## src/rtl/inst_cache_ctrl.sv

```systemverilog
// Direct-mapped, read-only instruction cache with a block-read miss controller.
// Hits are served combinationally; a miss fetches and installs a whole line.
module inst_cache_ctrl #(
  parameter int unsigned NUM_LINES  = 8,
  parameter int unsigned BLOCK_SIZE = 4
) (
  input  logic                    Clk,
  input  logic                    Rst,
  input  logic [31:0]             PC,
  input  logic                    FetchReq,
  input  logic                    FetchAbort,
  output logic [31:0]             Instr,
  output logic                    Hit,
  output logic                    Stall,
  output logic [31:0]             MemAddress,
  output logic                    MemReadMiss,
  input  logic [32*BLOCK_SIZE-1:0] MemReadData,
  input  logic                    MemReadReady,
  output logic                    MemAbort,
  output logic [31:0]             MissCount
);

  localparam int unsigned Off  = $clog2(BLOCK_SIZE);
  localparam int unsigned OffW = (Off > 0) ? Off : 1;
  localparam int unsigned Idx  = $clog2(NUM_LINES);
  localparam int unsigned TagW = 30 - Off - Idx;
  localparam logic [31:0] BlockMask = 32'(BLOCK_SIZE * 4 - 1);

  typedef enum logic [1:0] {
    StIdle,
    StMissWait,
    StAborting
  } state_e;

  state_e                  state_q;
  logic [NUM_LINES-1:0]    valid_q;
  logic [TagW-1:0]         tag_q   [NUM_LINES];
  logic [32*BLOCK_SIZE-1:0] data_q [NUM_LINES];
  logic [Idx-1:0]          fill_idx_q;
  logic [TagW-1:0]         fill_tag_q;
  logic [31:0]             mem_address_q;
  logic [31:0]             miss_count_q;
  logic                    mem_abort_q;

  logic [OffW-1:0]         pc_off;
  logic [Idx-1:0]          pc_idx;
  logic [TagW-1:0]         pc_tag;
  logic [31:0]             line_words [BLOCK_SIZE];
  logic                    hit;
  logic                    fill_we;

  // Address split: byte bits ignored, then word offset, index, tag.
  if (Off > 0) begin : g_off
    assign pc_off = PC[Off+1:2];
  end else begin : g_no_off
    assign pc_off = '0;
  end
  assign pc_idx = PC[Off+2 +: Idx];
  assign pc_tag = PC[31 -: TagW];

  always_comb begin
    for (int k = 0; k < BLOCK_SIZE; k++) begin
      line_words[k] = data_q[pc_idx][32*k +: 32];
    end
  end

  assign hit = FetchReq && (state_q == StIdle) && valid_q[pc_idx] && (tag_q[pc_idx] == pc_tag);

  assign Hit         = hit;
  assign Instr       = hit ? line_words[pc_off] : 32'h0;
  assign Stall       = FetchReq && !hit;
  assign MemReadMiss = (state_q == StMissWait);
  assign MemAddress  = mem_address_q;
  assign MemAbort    = mem_abort_q;
  assign MissCount   = miss_count_q;

  // A ready pulse wins over a same-cycle abort: the fill completes normally.
  assign fill_we = (state_q == StMissWait) && MemReadReady;

  always_ff @(posedge Clk or negedge Rst) begin
    if (!Rst) begin
      state_q       <= StIdle;
      valid_q       <= '0;
      fill_idx_q    <= '0;
      fill_tag_q    <= '0;
      mem_address_q <= '0;
      miss_count_q  <= '0;
      mem_abort_q   <= 1'b0;
    end else begin
      unique case (state_q)
        StIdle: begin
          if (FetchReq && !hit) begin
            mem_address_q <= PC & ~BlockMask;
            fill_idx_q    <= pc_idx;
            fill_tag_q    <= pc_tag;
            miss_count_q  <= miss_count_q + 32'd1;
            state_q       <= StMissWait;
          end
        end
        StMissWait: begin
          if (MemReadReady) begin
            valid_q[fill_idx_q] <= 1'b1;
            state_q             <= StIdle;
          end else if (FetchAbort) begin
            mem_abort_q <= 1'b1;
            state_q     <= StAborting;
          end
        end
        StAborting: begin
          mem_abort_q <= 1'b0;
          state_q     <= StIdle;
        end
        default: begin
          mem_abort_q <= 1'b0;
          state_q     <= StIdle;
        end
      endcase
    end
  end

  // Line payload needs no reset; the valid bits gate every use.
  always_ff @(posedge Clk) begin
    if (fill_we) begin
      data_q[fill_idx_q] <= MemReadData;
      tag_q[fill_idx_q]  <= fill_tag_q;
    end
  end

endmodule

```

## config.mk

```make
export PLATFORM = ihp-sg13g2
export DESIGN_NAME = inst_cache_ctrl
export DESIGN_NICKNAME = d
export VERILOG_FILES = /design/src/rtl/inst_cache_ctrl.sv
export SDC_FILE = /design/constraint.sdc
export NUM_CORES = 1
export LEC_CHECK = 0
export BUFFER_PORTS_ARGS = -buffer_cell sg13g2_buf_2
export CAP_MARGIN = 20
export CORE_ASPECT_RATIO = 1.4
export CORE_MARGIN = 20
export CORE_UTILIZATION = 52
export DETAILED_ROUTE_END_ITERATION = 8
export GPL_TIMING_DRIVEN = 0
export PLACE_DENSITY = 0.72
export SETUP_SLACK_MARGIN = 0.05
export SLEW_MARGIN = 25
export SYNTH_ARGS = -nofsm -noshare
export SYNTH_HDL_FRONTEND = slang
export SYNTH_SLANG_ARGS = --single-unit
```

## constraint.sdc

```tcl
create_clock -name Clk -period 2.4 [get_ports Clk]
set_input_delay 0.48 -clock Clk [delete_from_list [all_inputs] [get_ports Clk]]
set_output_delay 0.48 -clock Clk [all_outputs]
set_load 0.01 [all_outputs]
```

==> results of run 1 <==
## flip-flops by register name, summed over array words and instances, names as in the netlist
name,cells
MemAbort,1
valid_q,8
MemAddress,1
fill_idx_q,2
state_q,2
tag_q,200
fill_tag_q,25
data_q,1024
MissCount,32
## layer usage
layer	vias to the layer above	share of wire [%]
Metal1	17400	-
Metal2	16400	55
Metal3	455	43
Metal4	12	2.0
Metal5	-	0.036
## how the worst max path moves through the flow
stage / startpoint / endpoint / slack [ps] / depth (start not counted)
final: PC[5] / Instr[21] / -770 / 19
after detailed placement: PC[6] / Instr[21] / -2790 / 16
after global placement: PC[5] / Instr[8] / -1340 / 12
after global routing: tag_q[3][8] / Instr[21] / -890 / 13
after CTS: PC[6] / Instr[21] / -750 / 18
after floorplan: PC[6] / Instr[10] / 110 / 9
## timing repair
action / 4_1_cts / 5_1_grt
setup buffers: 29 / 9
endpoints found under the hold margin: 0 / 0
pin swaps: 25 / 10
gates resized for setup: 226 / 48
endpoints found under the setup margin: 173 / 272
## cell usage after synthesis, types with 9 or more instances
library cell	number	share of area, %
sg13g2_mux2_1	1319	22
sg13g2_dfrbpq_1	1295	59
sg13g2_mux4_1	358	13
sg13g2_buf_1	300	2.0
sg13g2_buf_2	98	0.83
sg13g2_xnor2_1	56	0.76
sg13g2_nor2_1	34	0.23
sg13g2_a21oi_1	33	0.28
sg13g2_nor2b_1	32	0.27
sg13g2_buf_8	23	0.51
sg13g2_nand3_1	18	0.15
sg13g2_nand4_1	15	0.15
sg13g2_nand2_1	13	0.088
sg13g2_nor3_1	10	0.085
sg13g2_or2_1	9	0.076
## power by group
part / switching [W] / total [W] / internal (W)
logic: 0.00419 / 0.0122 / 0.00798
clock network: 0.00656 / 0.0195 / 0.0129
registers: 0.00335 / 0.0460 / 0.0426
total: 0.0141 / 0.0776 / 0.0635
## layout by cell type, fill, tap and decap left out, drive strengths merged, types with 5 or more instances in the layout
cell,instances
mux2,1319
dfrbpq,1295
tiehi,1224
buf,1064
mux4,358
xnor2,56
nor2,34
a21oi,33
nor2b,32
nand3,18
nand4,15
nand2,13
nor3,11
or2,9
and2,7
inv,7
and3,5
## cell families after synthesis
family                 Yosys count
buffers and inverters          434
other                            2
AO/OA/AOI/OAI                   34
AND/OR/NAND/NOR                153
XOR/XNOR                        57
flip-flops                    1295
multiplexers                  1677
## area by class of cell
cell class              instances  area share (%)
inverters                       6          0.0291
flip-flops and latches       1295            48.5
clock buffers                 213            7.38
clock inverters                 1         0.00416
tie cells                    1228            6.81
multi-input cells            1921            30.7
repair buffers                424            3.48
plain buffers                 427            3.11
## stage by stage
stage / total power (W) / hold slack [ps]
floorplan: 0.0543 / 285
global placement: 0.0573 / 270
detailed placement: 0.0581 / 272
CTS: 0.0777 / 108
global route: 0.0800 / 81.2
finish: 0.0776 / 242
## worst max-delay path, stage by stage
cell and delay, ps:
sg13g2_buf_8 70, sg13g2_buf_16 70, sg13g2_buf_16 70, sg13g2_buf_16 80, sg13g2_buf_16 70, sg13g2_buf_16 70, sg13g2_buf_16 80, sg13g2_mux4_1 140
sg13g2_xnor2_1 110, sg13g2_nand4_1 380, sg13g2_nor4_2 210, sg13g2_buf_2 160, sg13g2_nand2_2 90, sg13g2_buf_16 110, sg13g2_buf_16 80, sg13g2_buf_16 70
sg13g2_buf_16 80, sg13g2_nor2_2 110, sg13g2_buf_2 120
==> summary.json, run 1 <==
{
  "outcome": {
    "run_status": "finished with violations",
    "failing_checks": "fanout limit, setup timing"
  },
  "placement": {
    "place_area_sq_um": 119000,
    "io_buffers": 124,
    "placedCellCount": 5266,
    "dp.final_hpwl_microns": 172000,
    "place_congestion": 0.492,
    "place_worst_setup_slack_ps": -2790
  },
  "global_routing": {
    "grt_overflow": 0,
    "gr-usage-metal4_pct": 0.344,
    "grt_usage_pct": 11.7,
    "globalRoute.busiestLayer": "Metal2",
    "grt_antenna_before_repair": 9,
    "use_metal3_pct": 18.5,
    "metal2_usage_pct": 28.9,
    "grt_max_degree": 17,
    "grt_pass1_wl_microns": 321000,
    "grt_pass1_vias": 37300
  },
  "power": {
    "power-per-cell-area_nw_per_um2": 593,
    "p_leak_nw": 5670,
    "ir_drop_v": 0.00770
  },
  "route": {
    "drt_wl_total_microns": 226000,
    "routed-wl-metal3_microns": 98000,
    "drt-vias-per-instance": 6.20,
    "antenna_left": 0,
    "route.detailed.wl_per_inst_microns": 40.9,
    "metal4_wirelength_microns": 4450,
    "metal2_length_microns": 123000,
    "drt_first_iter_violations": 1738,
    "dr_total_vias": 34200,
    "detail_route.first_pass.iterations": 5,
    "route.detailed.drc": 0
  },
  "synthesis": {
    "syn-mean-instance-area_sq_um": 29.4,
    "synth_simple_gate_area_share_pct": 1.28,
    "synth_flop_cell": "sg13g2_dfrbpq_1",
    "synth_comb_area_leader": "multiplexers",
    "yosys-mux-area-fraction_pct": 35.0,
    "ys_seq_elements": 1295,
    "synthXorXnorAreaFrac_pct": 0.771,
    "synth_compound_area_share_pct": 0.287,
    "synth_cells": 3652,
    "post_synth_num_cell_types": 29,
    "seq_area_frac_synth_pct": 59.1,
    "syn-cell-area_sq_um": 107000,
    "yosysWarnings": 1
  },
  "min_path": {
    "hold_path_class": "primary input to flop",
    "min_delay_worst_endpoint": "state_q[1]",
    "whs_path_depth": 3,
    "holdCritStartpoint": "FetchAbort"
  },
  "setup_path": {
    "worstSetupEndpointType": "output port",
    "ff2ff_setup_slack_ps": 140,
    "startpoint_type": "primary input",
    "worst_r2r_path_depth": 11,
    "critical_path_required_ps": 1920,
    "arrival_time_of_the_worst_setup_path_ps": 2690,
    "reg_to_reg_start": "tag_q[1][20]",
    "path_class": "primary input to output port",
    "worstPathMaxFanout": 8,
    "crit-reg2reg-capture": "fill_tag_q[17]"
  },
  "clocking": {
    "cts_root_buffer": "sg13g2_buf_16",
    "num_cts_buffers": 211,
    "cts_max_path_buffers": 4,
    "cts_hold_buf": 0,
    "clkTransAtPathRegs_ps": 20,
    "worst_skew_pair.late_latency_ps": 430,
    "cts-htree-levels": 5,
    "clock_sink_count": 1295,
    "tritoncts_clock_tree": "done"
  },
  "die": {
    "n_tap_cell": 0,
    "die_area_sq_um": 245000,
    "initial_utilization_pct": 52.5,
    "core-area_sq_um": 204000,
    "io_pins": 265,
    "die_width_microns": 424,
    "rows": 141,
    "die-height_microns": 578
  },
  "cells_and_area": {
    "final_nets": 5679,
    "fin_cells": 5515,
    "multi_input_area_sq_um": 40200,
    "layout.area.seq_sq_um": 63400,
    "stdcell_area_sq_um": 131000,
    "layout.core_utilization_pct": 64.0,
    "areaGrowthSynthToFinish_pct": 22.0,
    "final.fill_count": 8858,
    "antennaDiodeCount": 0,
    "final_layout_size_suffix_gt1_share_pct": 11.3
  },
  "timing": {
    "setup_viol": 34,
    "postLayoutSetupSlackWorst_ps": -772,
    "timing_worst_slew_pin_value_ps": 453,
    "setup_total_negative_slack_ps": -24080,
    "rsz_0062_raised_after_global_routing": "yes",
    "slew_viol_final": 0,
    "final_hold_viol_count": 0,
    "timing.final.crit_period_ps": 3170,
    "relSlewSlack_pct": 81.9,
    "maxClockFrequency_ghz": 0.315,
    "period_share_pct": 132,
    "number_of_max_fanout_violations_in_the_final_report": 1,
    "final.setup_skew_ps": 14.2
  },
  "flow_run": {
    "timing.max_cap.violations": 0
  }
}
Power figures use the tool's default switching activity.
==> run 2: changes to the inputs <==
- CTS_BUF_LIST: not set -> sg13g2_buf_8
==> run 2 against run 1 <==
Effect of this change:
- the run still ends with fanout limit, setup timing unresolved
- first-iteration DRC count is 3.3% higher
- final area is 3.8% lower
- clock-buffer cell count stayed put
- clock power shrank 38%
- non-clock buffer count is 3 lower
- fmax decreased by 1.2%
- setup slack lost 38 ps
- sequential power about the same
- combinational power hardly changed
- core utilization down 2.4 points
- final cell count about the same
- die area unchanged
==> summary.json, run 2 (same netlist as run 1, synthesis figures left out) <==
{
  "die": {
    "initial_utilization": {"value": 52.5, "unit": "%", "change": "unchanged"},
    "io_pins": {"value": 265, "change": "unchanged"},
    "n_tap_cell": {"value": 0, "change": "unchanged"},
    "die-height": {"value": 578, "unit": "microns", "change": "unchanged"},
    "core-area": {"value": 204000, "unit": "sq um", "change": "unchanged"},
    "rows": {"value": 141, "change": "unchanged"},
    "die_width": {"value": 424, "unit": "microns", "change": "unchanged"},
    "die_area": {"value": 245000, "unit": "sq um", "change": "unchanged"}
  },
  "route": {
    "drt_wl_total": {"value": 224000, "unit": "microns", "change": "-0.62%"},
    "route.detailed.wl_per_inst": {"value": 40.7, "unit": "microns", "change": "-0.58%"},
    "dr_total_vias": {"value": 34100, "change": "-0.45%"},
    "metal4_wirelength": {"value": 4050, "unit": "microns", "change": "-9.0%"},
    "drt_first_iter_violations": {"value": 1796, "change": "+3.3%"},
    "drt-vias-per-instance": {"value": 6.18, "change": "-0.41%"},
    "detail_route.first_pass.iterations": {"value": 5, "change": "unchanged"},
    "route.detailed.drc": {"value": 0, "change": "unchanged"},
    "metal2_length": {"value": 122000, "unit": "microns", "change": "-0.67%"},
    "antenna_left": {"value": 0, "change": "unchanged"},
    "routed-wl-metal3": {"value": 97800, "unit": "microns", "change": "-0.17%"}
  },
  "setup_path": {
    "startpoint_type": "primary input",
    "crit-reg2reg-capture": "fill_tag_q[17]",
    "reg_to_reg_start": "tag_q[3][20]",
    "arrival_time_of_the_worst_setup_path": {"value": 2730, "unit": "ps", "change": "+40 ps"},
    "worstPathMaxFanout": {"value": 8, "change": "unchanged"},
    "worst_r2r_path_depth": {"value": 11, "change": "unchanged"},
    "critical_path_required": {"value": 1920, "unit": "ps", "change": "about the same"},
    "startpoint": "PC[6]",
    "ff2ff_setup_slack": {"value": 140, "unit": "ps", "change": "about the same"},
    "worstSetupEndpointType": "output port",
    "path_class": "primary input to output port"
  },
  "outcome": {
    "run_status": "finished with violations",
    "failing_checks": "fanout limit, setup timing"
  },
  "clocking": {
    "clock_sink_count": {"value": 1295, "change": "unchanged"},
    "cts_root_buffer": "sg13g2_buf_8",
    "clkTransAtPathRegs": {"value": 30, "unit": "ps", "change": "about the same"},
    "cts_max_path_buffers": {"value": 4, "change": "unchanged"},
    "worst_skew_pair.late_latency": {"value": 490, "unit": "ps", "change": "+60 ps"},
    "num_cts_buffers": {"value": 211, "change": "unchanged"},
    "tritoncts_clock_tree": "done",
    "cts-htree-levels": {"value": 5, "change": "unchanged"}
  },
  "timing": {
    "maxClockFrequency": {"value": 0.312, "unit": "GHz", "change": "-1.2%"},
    "setup_viol": {"value": 34, "change": "unchanged"},
    "period_share": {"value": 134, "unit": "%", "change": "+1.6 points"},
    "postLayoutSetupSlackWorst": {"value": -809, "unit": "ps", "change": "-37.9 ps"},
    "relSlewSlack": {"value": 78.9, "unit": "%", "change": "-3.0 points"},
    "setup_total_negative_slack": {"value": -25580, "unit": "ps", "change": "-1500 ps"},
    "timing_worst_slew_pin_value": {"value": 528, "unit": "ps", "change": "+75.7 ps"},
    "timing.final.crit_period": {"value": 3210, "unit": "ps", "change": "+37.9 ps"},
    "final.setup_skew": {"value": 22.7, "unit": "ps", "change": "+8.56 ps"},
    "rsz_0062_raised_after_global_routing": "yes",
    "slew_viol_final": {"value": 0, "change": "unchanged"},
    "final_hold_viol_count": {"value": 0, "change": "unchanged"},
    "number_of_max_fanout_violations_in_the_final_report": {"value": 1, "change": "unchanged"}
  },
  "min_path": {
    "min_delay_worst_endpoint": "state_q[1]",
    "holdCritStartpoint": "FetchAbort",
    "hold_path_class": "primary input to flop",
    "whs_path_depth": {"value": 3, "change": "unchanged"}
  },
  "power": {
    "ir_drop": {"value": 0.0102, "unit": "V", "change": "+33%"},
    "p_leak": {"value": 5800, "unit": "nW", "change": "+2.3%"},
    "power-per-cell-area": {"value": 556, "unit": "nW/um^2", "change": "-6.2%"},
    "sum_of_internal_switching_and_leakage_power": {"value": 0.0700, "unit": "W", "change": "-9.8%"}
  },
  "cells_and_area": {
    "layout.core_utilization": {"value": 61.6, "unit": "%", "change": "-2.4 points"},
    "most-common-layout-cells": "sg13g2_mux2_1, sg13g2_dfrbpq_1, sg13g2_tiehi",
    "final_nets": {"value": 5676, "change": "-0.053%"},
    "areaGrowthSynthToFinish_pct": 17.3,
    "largest-register": "data_q",
    "mostFrequentLayoutCell": "sg13g2_mux2_1",
    "stdcell_area": {"value": 126000, "unit": "sq um", "change": "-3.8%"},
    "final_layout_size_suffix_gt1_share": {"value": 11.1, "unit": "%", "change": "-0.23 points"},
    "max_ffs_per_register": {"value": 1024, "change": "unchanged"}
  },
  "global_routing": {
    "grt_usage": {"value": 11.6, "unit": "%", "change": "-0.086 points"},
    "grt_overflow": {"value": 0, "change": "unchanged"},
    "grt_antenna_before_repair": {"value": 9, "change": "unchanged"},
    "grt_max_degree": {"value": 17, "change": "unchanged"},
    "grt_pass1_wl": {"value": 318000, "unit": "microns", "change": "-0.75%"},
    "grt_pass1_vias": {"value": 37200, "change": "-0.38%"}
  },
  "placement": {
    "place_area": {"value": 119000, "unit": "sq um", "change": "unchanged"},
    "io_buffers": {"value": 124, "change": "unchanged"},
    "place_congestion": {"value": 0.492, "change": "unchanged"},
    "dp.final_hpwl": {"value": 172000, "unit": "microns", "change": "unchanged"}
  },
  "flow_run": {
    "timing.max_cap.violations": {"value": 0, "change": "unchanged"}
  }
}
==> run 2: per-layer routing <==
layer   vias up  part of all wire, %  GRT usage [%]
Metal1    17400                    -              -
Metal2    16200                   55           28.6
Metal3      437                   44           18.6
Metal4       10                  1.8          0.188
Metal5        -                0.035              0
==> run 2: layout make-up <==
cell class / instances / area [sq um]
fill: 9352 / 78500
sequential: 1295 / 63400
multi-input combinational: 1921 / 40200
tie: 1228 / 8910
clock buffer: 213 / 5020
timing repair buffer: 421 / 4310
buffer: 427 / 3980
inverter: 6 / 32.7
clock inverter: 1 / 5.44
antenna: 1 / 5.44
==> run 2: power by group <==
group | switching [W] | total, W | internal (W)
Clock | 0.00547 | 0.0120 | 0.00655
Combinational | 0.00418 | 0.0121 | 0.00796
Sequential | 0.00334 | 0.0459 | 0.0425
Total | 0.0130 | 0.0700 | 0.0570
==> run 2: through the flow <==
stage,hold slack (ps),worst slack (ps),std cells
finish,191,-809,5513
global route,72.2,-898,5512
CTS,86.2,-777,5506
detailed placement,272,-2790,5266
global placement,270,-1340,5002
floorplan,285,108,4878
==> run 2: critical path, stage by stage <==
cell	delay, ps
sg13g2_buf_8	60
sg13g2_buf_16	70
sg13g2_buf_8	80
sg13g2_buf_8	100
sg13g2_mux2_1	160
sg13g2_mux4_1	210
sg13g2_xnor2_1	90
sg13g2_nand4_1	400
sg13g2_nor4_2	210
sg13g2_buf_2	160
sg13g2_nand2_2	90
sg13g2_buf_16	110
sg13g2_buf_16	80
sg13g2_buf_16	70
sg13g2_buf_16	80
sg13g2_nor2_2	120
sg13g2_buf_2	130
==> run 2: worst max path at each step <==
stage           endpoint  slack (ps)
2_1_floorplan  Instr[10]         110
3_3_place_gp    Instr[8]       -1340
3_5_place_dp   Instr[21]       -2790
4_1_cts        Instr[21]        -780
5_1_grt         Instr[8]        -900
6_report       Instr[21]        -810
==> run 2: repair_timing <==
item	in CTS	in global routing
setup buffers	26	7
resized for setup	205	34
pin swaps	23	12
gates cloned	0	0
endpoints found under the setup margin	105	225
hold buffers	0	0
==> run 3: changes to the inputs <==
- REMOVE_ABC_BUFFERS: not set -> 1
==> run 3 against run 2 <==
Effect of this change:
- the flow still finishes with violations (fanout limit, setup timing)
- setup slack gained 250 ps
- critical endpoint is now Instr[10]
- first-iteration DRC count decreased by 17%
- final cell count fell by 2.4%
- flip-flop and latch count unchanged
- final area is 0.74% lower
- sequential power is essentially flat
- clock skew decreased by 6.7 ps
- critical path depth is 1 higher
- core utilization fell by 0.46 points
- sequential share of layout area increased by 0.37 points
- worst hold slack got worse by 25 ps
- clock power is essentially flat
==> summary.json, run 3 (same netlist as run 1, synthesis figures left out) <==
{
  "clocking": {
    "cts_hold_buf": {"value": 0, "change": "unchanged"},
    "worst_skew_pair.late_latency": {"value": 480, "unit": "ps", "change": "about the same"},
    "cts-htree-levels": {"value": 5, "change": "unchanged"},
    "cts_max_path_buffers": {"value": 4, "change": "unchanged"},
    "tritoncts_clock_tree": "done",
    "num_cts_buffers": {"value": 211, "change": "unchanged"},
    "clock_sink_count": {"value": 1295, "change": "unchanged"},
    "cts_root_buffer": "sg13g2_buf_8",
    "clkTransAtPathRegs": {"value": 30, "unit": "ps", "change": "about the same"}
  },
  "setup_path": {
    "critPathMostFrequentCell": "sg13g2_buf_16",
    "critical_path.cell_chain": "buf_16 -> buf_16 -> buf_16 -> buf_16 -> buf_16 -> buf_16 -> mux4_1 -> mux2_1 -> xnor2_1 -> nand4_1 -> nor4_2 -> buf_2 -> nand2_2 -> buf_8 -> buf_1 -> buf_16 -> nor2_1 -> buf_2",
    "critPathSlowestCell": "sg13g2_nand4_1",
    "startpoint_type": "primary input",
    "critical_path_required": {"value": 1920, "unit": "ps", "change": "about the same"},
    "worstSetupEndpointType": "output port",
    "critical-path-max-stage-delay": {"value": 240, "unit": "ps", "change": "-160 ps"},
    "arrival_time_of_the_worst_setup_path": {"value": 2480, "unit": "ps", "change": "-250 ps"},
    "path_class": "primary input to output port",
    "worstPathMaxFanout": {"value": 6, "change": "-2"}
  },
  "placement": {
    "place_area": {"value": 118000, "unit": "sq um", "change": "-1.2%"},
    "place_congestion": {"value": 0.483, "change": "-1.7%"},
    "placedCellCount": {"value": 5129, "change": "-2.6%"},
    "io_buffers": {"value": 258, "change": "+110%"},
    "dp.final_hpwl": {"value": 151000, "unit": "microns", "change": "-12%"}
  },
  "power": {
    "power-per-cell-area": {"value": 553, "unit": "nW/um^2", "change": "-0.52%"},
    "ir_drop": {"value": 0.00457, "unit": "V", "change": "-55%"},
    "sum_of_internal_switching_and_leakage_power": {"value": 0.0692, "unit": "W", "change": "-1.3%"},
    "p_leak": {"value": 5860, "unit": "nW", "change": "+1.0%"}
  },
  "global_routing": {
    "grt_pass1_wl": {"value": 301000, "unit": "microns", "change": "-5.4%"},
    "grt_max_degree": {"value": 17, "change": "unchanged"},
    "grt_overflow": {"value": 0, "change": "unchanged"},
    "grt_antenna_before_repair": {"value": 2, "change": "-7"},
    "grt_usage": {"value": 10.7, "unit": "%", "change": "-0.90 points"},
    "grt_pass1_vias": {"value": 36400, "change": "-2.1%"}
  },
  "die": {
    "n_tap_cell": {"value": 0, "change": "unchanged"},
    "die-height": {"value": 578, "unit": "microns", "change": "unchanged"},
    "io_pins": {"value": 265, "change": "unchanged"},
    "rows": {"value": 141, "change": "unchanged"},
    "die_width": {"value": 424, "unit": "microns", "change": "unchanged"},
    "die_area": {"value": 245000, "unit": "sq um", "change": "unchanged"},
    "initial_utilization": {"value": 52.5, "unit": "%", "change": "unchanged"},
    "core-area": {"value": 204000, "unit": "sq um", "change": "unchanged"}
  },
  "timing": {
    "slew_viol_final": {"value": 0, "change": "unchanged"},
    "postLayoutSetupSlackWorst": {"value": -560, "unit": "ps", "change": "+249 ps"},
    "final_hold_viol_count": {"value": 0, "change": "unchanged"},
    "relSlewSlack": {"value": 76.7, "unit": "%", "change": "-2.3 points"},
    "timing_worst_slew_pin_value": {"value": 585, "unit": "ps", "change": "+56.7 ps"},
    "number_of_max_fanout_violations_in_the_final_report": {"value": 1, "change": "unchanged"},
    "setup_viol": {"value": 34, "change": "unchanged"},
    "period_share": {"value": 123, "unit": "%", "change": "-10 points"},
    "setup_total_negative_slack": {"value": -17280, "unit": "ps", "change": "+8300 ps"},
    "final.setup_skew": {"value": 16.0, "unit": "ps", "change": "-6.72 ps"},
    "rsz_0062_raised_after_global_routing": "yes",
    "timing.final.crit_period": {"value": 2960, "unit": "ps", "change": "-249 ps"},
    "maxClockFrequency": {"value": 0.338, "unit": "GHz", "change": "+8.4%"}
  },
  "outcome": {
    "run_status": "finished with violations",
    "failing_checks": "fanout limit, setup timing"
  },
  "route": {
    "drt_wl_total": {"value": 208000, "unit": "microns", "change": "-7.1%"},
    "route.detailed.drc": {"value": 0, "change": "unchanged"},
    "drt-vias-per-instance": {"value": 6.13, "change": "-0.84%"},
    "antenna_left": {"value": 0, "change": "unchanged"},
    "detail_route.first_pass.iterations": {"value": 5, "change": "unchanged"},
    "route.detailed.wl_per_inst": {"value": 38.7, "unit": "microns", "change": "-4.8%"},
    "dr_total_vias": {"value": 32900, "change": "-3.2%"},
    "drt_first_iter_violations": {"value": 1494, "change": "-17%"}
  },
  "cells_and_area": {
    "areaGrowthSynthToFinish_pct": 16.4,
    "final_nets": {"value": 5543, "change": "-2.3%"},
    "mostFrequentLayoutCell": "sg13g2_mux2_1",
    "layout.core_utilization": {"value": 61.1, "unit": "%", "change": "-0.46 points"},
    "most-common-layout-cells": "sg13g2_mux2_1, sg13g2_dfrbpq_1, sg13g2_tiehi",
    "largest-register": "data_q",
    "max_ffs_per_register": {"value": 1024, "change": "unchanged"},
    "antennaDiodeCount": {"value": 0, "change": "-1"},
    "fin_cells": {"value": 5379, "change": "-2.4%"},
    "stdcell_area": {"value": 125000, "unit": "sq um", "change": "-0.74%"},
    "final_layout_size_suffix_gt1_share": {"value": 11.8, "unit": "%", "change": "+0.74 points"}
  },
  "flow_run": {
    "timing.max_cap.violations": {"value": 0, "change": "unchanged"}
  },
  "min_path": {
    "hold_path_class": "primary input to flop"
  }
}
==> run 3: stage by stage <==
step	hold slack, ps	setup WS [ps]
finish	166	-560
global route	64.7	-721
CTS	87.3	-604
detailed placement	282	-3370
global placement	271	-19960
floorplan	285	-8710
==> run 3: worst paths after layout <==
kind / startpoint / to / slack, ps / cells past startpoint
max: PC[4] / Instr[10] / -560 / 18
max in group asynchronous: Rst / MissCount[13] / 1410 / 4
min reg2reg: MissCount[16] / MissCount[16] / 290 / 1
min in group asynchronous: Rst / fill_tag_q[12] / 440 / 2
min: MemReadReady / state_q[1] / 170 / 2
max reg2reg: state_q[1] / tag_q[4][3] / 160 / 9
==> run 3: report_power, final <==
part	switching [W]	internal (W)
Combinational	0.00344	0.00788
Sequential	0.00333	0.0425
Clock	0.00542	0.00655
Total	0.0122	0.0570
==> run 3: area by class of cell <==
cell class	count	area [sq um]
clock buffer	213	5020
clock inverter	1	5.44
fill	9315	79400
inverter	6	38.1
multi-input combinational	1921	40200
sequential	1295	63400
tie	1228	8910
timing repair buffer	715	7350
==> run 3: critical path: cells and delay by family <==
kind	cells	cell delay [ps]
xor+xnor	1	130
buf+inv	11	980
mux	2	340
simple gates	4	540
==> run 3: what timing repair did <==
action	in CTS	in global routing
pin swaps	32	11
endpoints found under the hold margin	0	0
resized for setup	226	54
setup endpoints to repair	364	350
cloned	0	0
setup buffers	24	14
==> run 3: layer usage <==
layer | vias up | GRT usage [%] | routed length (microns)
Metal5 | - | 0 | 14
Metal4 | 2 | 0.0117 | 2030
Metal3 | 280 | 17.9 | 94100
Metal2 | 15600 | 25.6 | 112000
Metal1 | 17100 | - | -
